## src/rtl/round_seq_pkg.sv

```systemverilog
// rtl/round_seq_pkg.sv - shared types and constants for the round sequencer
//
// Holds the FSM state enum, datapath width constants and the seven-segment
// lookup (bit0=a ... bit6=g, bit7=dp, 1=lit) for hex digits 0-F.
package round_seq_pkg;

  localparam int ROUND_W = 4;
  localparam int SCORE_W = 4;
  localparam int SEC_W   = 4;
  localparam int COUNT_W = 8;
  localparam int SEG_W   = 8;

  typedef enum logic [2:0] {
    ST_IDLE,
    ST_SHOW,
    ST_ASK,
    ST_WAIT_POST,
    ST_SCORE,
    ST_DONE
  } state_e;

  localparam logic [SEG_W-1:0] SEG_LUT [16] = '{
    8'h3F, 8'h06, 8'h5B, 8'h4F, 8'h66, 8'h6D, 8'h7D, 8'h07,
    8'h7F, 8'h6F, 8'h77, 8'h7C, 8'h39, 8'h5E, 8'h79, 8'h71
  };

  function automatic logic [SEG_W-1:0] seg7(input logic [3:0] digit);
    return SEG_LUT[digit];
  endfunction

endpackage

```

## src/rtl/tick_edge_det.sv

```systemverilog
// rtl/tick_edge_det.sv - slow-clock synchroniser and rising-edge tick pulse
//
// Ports:
//   clk_i    fast system clock
//   rst_n_i  asynchronous active-low reset
//   slow_i   slow clock, treated as asynchronous data
//   tick_o   one-cycle pulse per synchronised rising edge of slow_i
module tick_edge_det (
  input  logic clk_i,
  input  logic rst_n_i,
  input  logic slow_i,
  output logic tick_o
);

  logic sync1_q;
  logic sync2_q;
  logic prev_q;

  always_ff @(posedge clk_i or negedge rst_n_i) begin
    if (!rst_n_i) begin
      sync1_q <= 1'b0;
      sync2_q <= 1'b0;
      prev_q  <= 1'b0;
    end else begin
      sync1_q <= slow_i;
      sync2_q <= sync1_q;
      prev_q  <= sync2_q;
    end
  end

  assign tick_o = sync2_q & ~prev_q;

endmodule

```

## src/rtl/round_sequencer.sv

```systemverilog
// rtl/round_sequencer.sv - game round FSM: show, ask, collect answer, score
//
// Optional feature macro: ROUND_TIMEOUT_EN (forfeit a round after
// TIMEOUT_SECS ticks in WAIT_POST without postSig).
//
// Ports:
//   Clk100M      sole clock, rising edge
//   Rst_n        asynchronous active-low reset
//   Clk1Hz       slow clock, synchronised; each rising edge is one tick
//   startBtn     debounced level, rising edge starts a game in IDLE/DONE
//   postSig      one-cycle pulse, answer window closed
//   userCount    player's count, valid with postSig
//   targetCount  symbol-generator count, latched on entry to SHOW
//   answerSig    one-cycle pulse opening the answer window (ASK)
//   showEn       high throughout SHOW
//   roundNum     current round, 0 when idle
//   score        correct answers this game, saturating at 15
//   gameOver     high in DONE
//   roundSeg     registered seven-segment pattern of roundNum
//   scoreSeg     registered seven-segment pattern of score
module round_sequencer
  import round_seq_pkg::*;
#(
  parameter int unsigned NUM_ROUNDS   = 5,
  parameter int unsigned SHOW_SECS    = 3,
  parameter int unsigned TIMEOUT_SECS = 8
) (
  input  logic               Clk100M,
  input  logic               Rst_n,
  input  logic               Clk1Hz,
  input  logic               startBtn,
  input  logic               postSig,
  input  logic [COUNT_W-1:0] userCount,
  input  logic [COUNT_W-1:0] targetCount,
  output logic               answerSig,
  output logic               showEn,
  output logic [ROUND_W-1:0] roundNum,
  output logic [SCORE_W-1:0] score,
  output logic               gameOver,
  output logic [SEG_W-1:0]   roundSeg,
  output logic [SEG_W-1:0]   scoreSeg
);

  if (NUM_ROUNDS < 1 || NUM_ROUNDS > 15) begin : g_bad_rounds
    $error("NUM_ROUNDS must be 1..15");
  end
  if (SHOW_SECS < 1 || SHOW_SECS > 15) begin : g_bad_show
    $error("SHOW_SECS must be 1..15");
  end
  if (TIMEOUT_SECS < 1 || TIMEOUT_SECS > 15) begin : g_bad_timeout
    $error("TIMEOUT_SECS must be 1..15");
  end

  state_e               state_q, state_d;
  logic [SEC_W-1:0]     sec_q, sec_d;
  logic [ROUND_W-1:0]   round_q, round_d;
  logic [SCORE_W-1:0]   score_q, score_d;
  logic [COUNT_W-1:0]   target_q, target_d;
  logic [COUNT_W-1:0]   user_q, user_d;
  logic                 start_q;
  logic [SEG_W-1:0]     round_seg_q, score_seg_q;
  logic                 tick;
  logic                 start_edge;
  logic                 point_ok;
`ifdef ROUND_TIMEOUT_EN
  logic                 timeout_q, timeout_d;
`endif

  tick_edge_det u_tick (
    .clk_i   (Clk100M),
    .rst_n_i (Rst_n),
    .slow_i  (Clk1Hz),
    .tick_o  (tick)
  );

  // startBtn is already debounced, so one flop is enough to find its edge;
  // a held button never re-triggers because start_q stays high.
  assign start_edge = startBtn & ~start_q;

`ifdef ROUND_TIMEOUT_EN
  assign point_ok = (user_q == target_q) && !timeout_q;
`else
  assign point_ok = (user_q == target_q);
`endif

  always_comb begin
    state_d  = state_q;
    sec_d    = sec_q;
    round_d  = round_q;
    score_d  = score_q;
    target_d = target_q;
    user_d   = user_q;
`ifdef ROUND_TIMEOUT_EN
    timeout_d = timeout_q;
`endif
    // A tick is only acted on by the state that is current when it arrives,
    // so a tick coinciding with a transition never leaks into the new state.
    case (state_q)
      ST_IDLE, ST_DONE: begin
        if (start_edge) begin
          score_d  = '0;
          round_d  = ROUND_W'(1);
          sec_d    = '0;
          target_d = targetCount;
`ifdef ROUND_TIMEOUT_EN
          timeout_d = 1'b0;
`endif
          state_d  = ST_SHOW;
        end
      end
      ST_SHOW: begin
        if (tick) begin
          if (sec_q == SEC_W'(SHOW_SECS - 1)) begin
            sec_d   = '0;
            state_d = ST_ASK;
          end else begin
            sec_d = sec_q + SEC_W'(1);
          end
        end
      end
      ST_ASK: begin
        sec_d   = '0;
        state_d = ST_WAIT_POST;
      end
      ST_WAIT_POST: begin
        // postSig is tested first so an answer coinciding with the timeout
        // tick is still scored.
        if (postSig) begin
          user_d  = userCount;
          sec_d   = '0;
          state_d = ST_SCORE;
        end
`ifdef ROUND_TIMEOUT_EN
        else if (tick) begin
          if (sec_q == SEC_W'(TIMEOUT_SECS - 1)) begin
            sec_d     = '0;
            timeout_d = 1'b1;
            state_d   = ST_SCORE;
          end else begin
            sec_d = sec_q + SEC_W'(1);
          end
        end
`endif
      end
      ST_SCORE: begin
        if (point_ok && (score_q != {SCORE_W{1'b1}})) begin
          score_d = score_q + SCORE_W'(1);
        end
`ifdef ROUND_TIMEOUT_EN
        timeout_d = 1'b0;
`endif
        if (round_q == ROUND_W'(NUM_ROUNDS)) begin
          state_d = ST_DONE;
        end else begin
          round_d  = round_q + ROUND_W'(1);
          target_d = targetCount;
          sec_d    = '0;
          state_d  = ST_SHOW;
        end
      end
      default: state_d = ST_IDLE;
    endcase
  end

  always_ff @(posedge Clk100M or negedge Rst_n) begin
    if (!Rst_n) begin
      state_q     <= ST_IDLE;
      sec_q       <= '0;
      round_q     <= '0;
      score_q     <= '0;
      target_q    <= '0;
      user_q      <= '0;
      start_q     <= 1'b0;
      round_seg_q <= seg7(4'h0);
      score_seg_q <= seg7(4'h0);
`ifdef ROUND_TIMEOUT_EN
      timeout_q   <= 1'b0;
`endif
    end else begin
      state_q     <= state_d;
      sec_q       <= sec_d;
      round_q     <= round_d;
      score_q     <= score_d;
      target_q    <= target_d;
      user_q      <= user_d;
      start_q     <= startBtn;
      // Driven from the registered values, hence one cycle behind them.
      round_seg_q <= seg7(round_q);
      score_seg_q <= seg7(score_q);
`ifdef ROUND_TIMEOUT_EN
      timeout_q   <= timeout_d;
`endif
    end
  end

  assign answerSig = (state_q == ST_ASK);
  assign showEn    = (state_q == ST_SHOW);
  assign gameOver  = (state_q == ST_DONE);
  assign roundNum  = round_q;
  assign score     = score_q;
  assign roundSeg  = round_seg_q;
  assign scoreSeg  = score_seg_q;

endmodule
```

## config.mk

```make
export PLATFORM = asap7
export DESIGN_NAME = round_sequencer
export DESIGN_NICKNAME = d
export VERILOG_FILES = /design/src/rtl/round_seq_pkg.sv /design/src/rtl/tick_edge_det.sv /design/src/rtl/round_sequencer.sv
export SDC_FILE = /design/constraint.sdc
export NUM_CORES = 1
export LEC_CHECK = 0
export ABC_AREA = 1
export BUFFER_PORTS_ARGS = -buffer_cell BUFx2_ASAP7_75t_R
export CAP_MARGIN = 0
export CELL_PAD_IN_SITES_DETAIL_PLACEMENT = 1
export CELL_PAD_IN_SITES_GLOBAL_PLACEMENT = 1
export CORE_MARGIN = 1
export CORE_UTILIZATION = 42
export CORNER = BC
export DETAILED_ROUTE_END_ITERATION = 16
export GPL_TIMING_DRIVEN = 0
export PLACE_DENSITY_LB_ADDON = 0.1
export REMOVE_ABC_BUFFERS = 1
export SETUP_SLACK_MARGIN = 40.0
export SLEW_MARGIN = 5
export SYNTH_ARGS = -nofsm -noshare
export SYNTH_HDL_FRONTEND = slang
export SYNTH_SLANG_ARGS = --single-unit
```

## constraint.sdc

```tcl
# times in ps, capacitances in fF
create_clock -name Clk100M -period 230 [get_ports Clk100M]
set_clock_uncertainty 15 [all_clocks]
set_input_delay 11.5 -clock Clk100M [delete_from_list [all_inputs] [get_ports Clk100M]]
set_output_delay 11.5 -clock Clk100M [all_outputs]
set_load 5 [all_outputs]
```

==> flow_summary.json, run 1 <==
{
  "status": "finished clean",
  "power_frac_clock_pct": 8.3,
  "die_area_um2": 142,
  "cts_made_buffers": 5,
  "setup-violations-final": 0,
  "p_per_area_nw_per_um2": 32000,
  "period_share_pct": 92.9,
  "initial_utilization_pct": 43.0,
  "sw_frac_of_total_pct": 41.7,
  "die_w_um": 11.9,
  "final.fill_count": 733,
  "first_pass_iters": 4,
  "netlist_instances": 293,
  "rows": 36,
  "antenna_cells": 0,
  "leakagePower_nw": 33.6,
  "dpl.hpwl_um": 518,
  "grt_pass1_vias": 3177,
  "maxSlewViolCount": 0,
  "r2r_slack_ps": 16,
  "p_int_mw": 1.08,
  "fin_area_um2": 57.9,
  "grt_usage_pct": 8.13,
  "yosysUniqueCellTypes": 32,
  "grt_max_degree": 50,
  "max_cap_violations": 0,
  "crit_start": "state_q[0]",
  "fin_nets": 505,
  "gp_congestion": 0.503,
  "wl_m2_um": 316,
  "dominantRegCellSynth": "DFFASRHQNx1",
  "critPathMaxFanout": 8,
  "synth.top_cell.area_share_pct": 45.0,
  "layout-drive-gt1-share_pct": 48.8,
  "fmax_mhz": 4680,
  "synth_top_area_cell": "DFFASRHQNx1",
  "worstSetupPathType": "reg -> reg",
  "wire_per_inst_um": 1.60,
  "dr_wl_m4_um": 54,
  "worstMarginPinSlew_ps": 179,
  "synth_area_leaders": "DFFASRHQNx1 (45%), NAND2x1 (11%), OA21x2 (5.2%)",
  "avgSynthCellArea_um2": 0.141,
  "pwr-share-comb_pct": 62.9,
  "cts.sinks": 49,
  "core_um2": 96.1,
  "r2r-start": "state_q[0]",
  "syn2layout_area_growth_pct": 40.2,
  "hp-class": "in -> reg",
  "synth-seq-area-share_pct": 45.0,
  "cts_tree": "done",
  "p_total_mw": 1.86,
  "wl_m3_um": 491,
  "ys_ff_latch": 49,
  "place_ws_ps": -53.5,
  "switchingPower_uw": 773,
  "crit_arrival_ps": 228,
  "die_h_um": 11.9,
  "dr_total_vias": 3108,
  "ys_warn_count": 1,
  "clk_pin_slew_ps": 31,
  "cts_root_buf": "BUFx2",
  "synthesis.area_um2": 41.3,
  "end_kind": "flip-flop",
  "final_util_pct": 60.3,
  "rsz0062_at_grt": "yes",
  "gr-total-overflow": 0,
  "drtAntennaViolNets": 0,
  "finalCriticalPeriod_ps": 214,
  "vdd_drop_max_uv": 8360,
  "dpl-instance-area_um2": 47.8,
  "io_pins": 48,
  "relSlewSlack_pct": 44.1,
  "hold_start": "targetCount[4]",
  "portBuffers": 45,
  "viasPerCell": 5.59,
  "htree_levels": 2,
  "pwr-share-seq_pct": 28.9,
  "insertion_delay_ps": 41,
  "drt_iter0_drc": 74,
  "fin_ws_ps": 16.2,
  "grt_first_pass_wirelength_um": 1480,
  "wl_um": 892,
  "finalHoldViolCount": 0,
  "async_reset_ff_share_pct": 100,
  "drc_errors": 0,
  "worst-endpoint-required_ps": 244,
  "crit_path_start_kind": "flip-flop",
  "clockBufferDepth": 2
}
-- flip-flops by register name, indices dropped and copies added (netlist names) --
name / flops
roundNum: 4
score: 4
sec_q: 4
scoreSeg: 7
state_q: 3
u_tick.sync1_q: 1
start_q: 1
roundSeg: 7
user_q: 8
u_tick.prev_q: 1
u_tick.sync2_q: 1
target_q: 8
-- critical path, stage by stage, from the launching register on --
cell and delay (ps):
DFFASRHQNx1 57, BUFx3 20, NAND2x2 8, NOR2x2 9, NOR2x2 11, OAI21x1 16
NAND2x2 11, BUFx6f 19, NAND2x1 13, OA21x2 16
-- final cells by class --
type	instances	area, µm²	share of cell area (%)
clock buffers	7	0.612	1.06
inverters	41	2.03	3.50
multi-input cells	190	20.7	35.7
flip-flops and latches	49	18.6	32.1
well taps	72	2.10	3.62
tie cells	51	2.23	3.85
repair buffers	146	11.7	20.3
-- metrics by stage --
step | TNS, ps | std cells | hold slack (ps)
final | 0 | 556 | 2.87
after global routing | 0 | 556 | 0.262
after CTS | 0 | 547 | 0.918
after detailed placement | -668 | 447 | -2.39
after global placement | -629 | 447 | -2.47
after floorplan | -243 | 330 | -29.3
-- layout by cell type, fill, tap and decap left out, types with 10 or more instances in the layout --
master,instances
INVx1,29
NAND2x1,44
OAI21x1,14
BUFx2,111
OA21x2,21
INVx2,10
BUFx3,32
XOR2x2,10
AO21x1,21
AND2x2,13
TIEHIx1,49
DFFASRHQNx1,49
NOR2x1,14
-- metal layers --
layer | part of all wire (%) | up-vias | GRT usage (%)
M7 | 0 | - | 0
M6 | 0 | 0 | 0
M5 | 3.3 | 0 | 2.31
M4 | 6.1 | 29 | 1.82
M3 | 55 | 105 | 18.8
M2 | 35 | 1718 | 16.3
M1 | - | 1256 | -
-- logic make-up after synthesis --
group / after synthesis / share of synthesized area [%]
other: 2 / 0.212
flip-flops: 49 / 45.0
AO/OA/AOI/OAI: 66 / 16.6
XOR/XNOR: 13 / 5.05
buffers and inverters: 53 / 6.99
AND/OR/NAND/NOR: 110 / 26.2
-- path summary, 6_finish.rpt --
path	cells after the start	endpoint
max reg2reg	9	target_q[1]
max	9	target_q[1]
max in group asynchronous	3	scoreSeg[1]
min reg2reg	1	u_tick.prev_q
min	5	target_q[4]
min in group asynchronous	3	roundSeg[6]
-- power groups by stage --
stage          sequential [mW]  clock (mW)  combinational (mW)
6_report                 0.536       0.153                1.17
2_1_floorplan            0.550           0               0.754
3_3_place_gp             0.559           0               0.867
4_1_cts                  0.534       0.157                1.13
5_1_grt                  0.543       0.165                1.22
3_5_place_dp             0.562           0               0.874
-- synth_stat cells, types with 2 or more instances --
library cell  number
AND2x2            13
AOI21x1            4
OR4x1              3
AND3x1             8
DFFASRHQNx1       49
BUFx2              9
INVx2              3
XOR2x2            10
NOR3x1             2
INVx1             37
OA211x2            3
NOR2x1            17
NAND2x1           51
AO21x1            21
XNOR2x2            3
OA21x2            21
OAI21x1           14
NOR2x2             3
NAND3x1            9
-- repair_timing --
action	in CTS	in global routing
hold buffers	61	1
resized for setup	33	5
endpoints found under the hold margin	57	3
setup endpoints to repair	41	37
pin swaps	16	4
setup buffers	30	8
gates cloned	2	0
Power figures use the tool's default switching activity.
==> inputs of run 2 (changes only) <==
--- a/config.mk
+++ b/config.mk
@@ -11,7 +11,7 @@
 export CELL_PAD_IN_SITES_DETAIL_PLACEMENT = 1
 export CELL_PAD_IN_SITES_GLOBAL_PLACEMENT = 1
 export CORE_MARGIN = 1
-export CORE_UTILIZATION = 42
+export CORE_UTILIZATION = 50
 export CORNER = BC
 export DETAILED_ROUTE_END_ITERATION = 16
 export GPL_TIMING_DRIVEN = 0
==> constraint.sdc (replaced) <==
# times in ps, capacitances in fF
create_clock -name Clk100M -period 260 [get_ports Clk100M]
set_clock_uncertainty 15 [all_clocks]
set_input_delay 13 -clock Clk100M [delete_from_list [all_inputs] [get_ports Clk100M]]
set_output_delay 13 -clock Clk100M [all_outputs]
set_load 5 [all_outputs]
==> run 2 against run 1 <==
The flow now finishes with violations (hold timing). Sequential cell count is the same. Sequential share of layout area up 1.7 points. Maximum frequency down 2.6%. Non-clock buffer count is 25 lower. Wire length is 16% higher. Power down 15%.
==> flow_summary.json, run 2 (synthesis gave the netlist of run 1 again) <==
{
  "finalCriticalPeriod_ps": 220,
  "maxSlewViolCount": 0,
  "drt_iter0_drc": 50,
  "end_kind": "flip-flop",
  "crit_path_start_kind": "flip-flop",
  "worst-endpoint-required_ps": 275,
  "finalHoldViolCount": 7,
  "dr_wl_m4_um": 106,
  "top_regs": "target_q: 8 flops, user_q: 8 flops",
  "grt_pass1_vias": 3105,
  "grt_first_pass_wirelength_um": 1580,
  "wl_um": 1040,
  "clk_pin_slew_ps": 36,
  "cpMostUsedCell": "NOR2x2",
  "crit_buf_inv": 2,
  "clockBufferDepth": 2,
  "violations": "hold timing",
  "holdWs_ps": -6.17,
  "period_share_pct": 84.4,
  "viasPerCell": 6.23,
  "status": "finished with violations",
  "wl_m2_um": 346,
  "die_area_um2": 123,
  "relSlewSlack_pct": 44.6,
  "slowest_delay_ps": 53,
  "cts.sinks": 49,
  "setup-violations-final": 0,
  "fmax_mhz": 4550,
  "cts_made_buffers": 5,
  "vdd_drop_max_uv": 6670,
  "insertion_delay_ps": 43,
  "wl_m3_um": 558,
  "fin_ws_ps": 40.5,
  "drc_errors": 0,
  "dr_total_vias": 3275,
  "fin_area_um2": 55.0,
  "portBuffers": 45,
  "leakagePower_nw": 30.1,
  "rsz0062_at_grt": "no",
  "antenna_cells": 0,
  "fin_nets": 480,
  "crit_start": "state_q[1]",
  "final_cell_mix": "BUFx2 (113), DFFASRHQNx1 (49), TIEHIx1 (49)",
  "core_um2": 80.4,
  "rows": 33,
  "critPathMaxFanout": 5,
  "max_cap_violations": 0,
  "grt_max_degree": 50,
  "drtAntennaViolNets": 0,
  "crit_arrival_ps": 235,
  "gr-total-overflow": 0,
  "initial_utilization_pct": 51.4,
  "dpl-instance-area_um2": 47.7,
  "r2r-start": "state_q[1]",
  "final_common_cell": "BUFx2",
  "p_per_area_nw_per_um2": 28800,
  "io_pins": 48,
  "layout-drive-gt1-share_pct": 42.4,
  "worstMarginPinSlew_ps": 177,
  "worstSetupPathType": "reg -> reg",
  "die_w_um": 11.1,
  "place_ws_ps": -21.1,
  "p_total_mw": 1.58,
  "dpl.hpwl_um": 525,
  "cp_slowest_cell": "DFFASRHQNx1",
  "hp-class": "in -> async",
  "htree_levels": 2,
  "first_pass_iters": 5,
  "cts_tree": "done",
  "gp_congestion": 0.537,
  "syn2layout_area_growth_pct": 33.0,
  "cts_root_buf": "BUFx2",
  "grt_usage_pct": 10.1,
  "crit_chain": "BUFx3 -> INVx1 -> NOR2x2 -> NOR2x2 -> NOR2x1 -> NOR2x2 -> NAND2x2 -> NAND2x1 -> NAND2x1",
  "die_h_um": 11.1,
  "wire_per_inst_um": 1.97,
  "cp_top_family": "simple AND/OR/NAND/NOR gates"
}
run 2: changes by cell type in the layout (fill, tap and decap cells not counted), moves of 2 or more:
cell,before,now
NAND2x1,44,48
BUFx12,0,2
BUFx3,32,12
INVx1,29,36
BUFx6f,8,1
INVx2,10,4
BUFx2,111,113
NOR2x2,6,3
NOR2x1,14,18
NAND2x2,9,4
run 2: cell type report:
type	count	area, µm²
fill	680	25.4
multi-input combinational	190	20.2
sequential	49	18.6
timing repair buffer	121	9.26
tie	51	2.23
tap	66	1.92
inverter	41	1.90
clock buffer	8	0.904
run 2: repair_timing:
item	4_1_cts	5_1_grt
pin swaps	1	2
hold buffers	62	0
setup buffers	8	6
resized for setup	2	6
hold endpoints to repair	57	0
cloned	0	1
setup endpoints to repair	31	21
run 2: stage by stage:
| step | hold slack, ps | setup TNS, ps | cells | utilization [%] |
|---|---|---|---|---|
| after global routing | -0.707 | 0 | 526 | 68.4 |
| after CTS | 0.536 | 0 | 519 | 67.2 |
| after floorplan | -27.8 | 0 | 330 | - |
| after detailed placement | -0.888 | -181 | 441 | 59.3 |
| final | -6.17 | 0 | 526 | 68.4 |
| after global placement | -0.919 | -183 | 441 | 59.3 |
run 2: path summary, 6_finish.rpt:
check	end	slack [ps]	cells after the start
hold / removal	state_q[1]	-6	2
setup reg to reg	state_q[0]	40	9
max in group asynchronous	scoreSeg[1]	166	2
hold reg to reg	u_tick.sync2_q	20	1
min in group Clk100M	start_q	4	5
setup / recovery	state_q[0]	40	9
run 2: power by group:
part / leakage, nW / switching [mW] / total [mW] / internal (mW)
clock: 0.718 / 0.0930 / 0.177 / 0.0838
sequential: 5.77 / 0.0837 / 0.477 / 0.394
combinational: 23.6 / 0.499 / 0.926 / 0.428
total: 30.1 / 0.675 / 1.58 / 0.905
run 2: per-layer routing:
layer | GRT usage [%] | up-vias | part of all wire, %
M1 | - | 1207 | -
M2 | 20.9 | 1808 | 33
M3 | 22.9 | 230 | 54
M4 | 2.30 | 30 | 10
M5 | 2.56 | 0 | 2.3
M6 | 0 | 0 | 0
M7 | 0 | - | 0
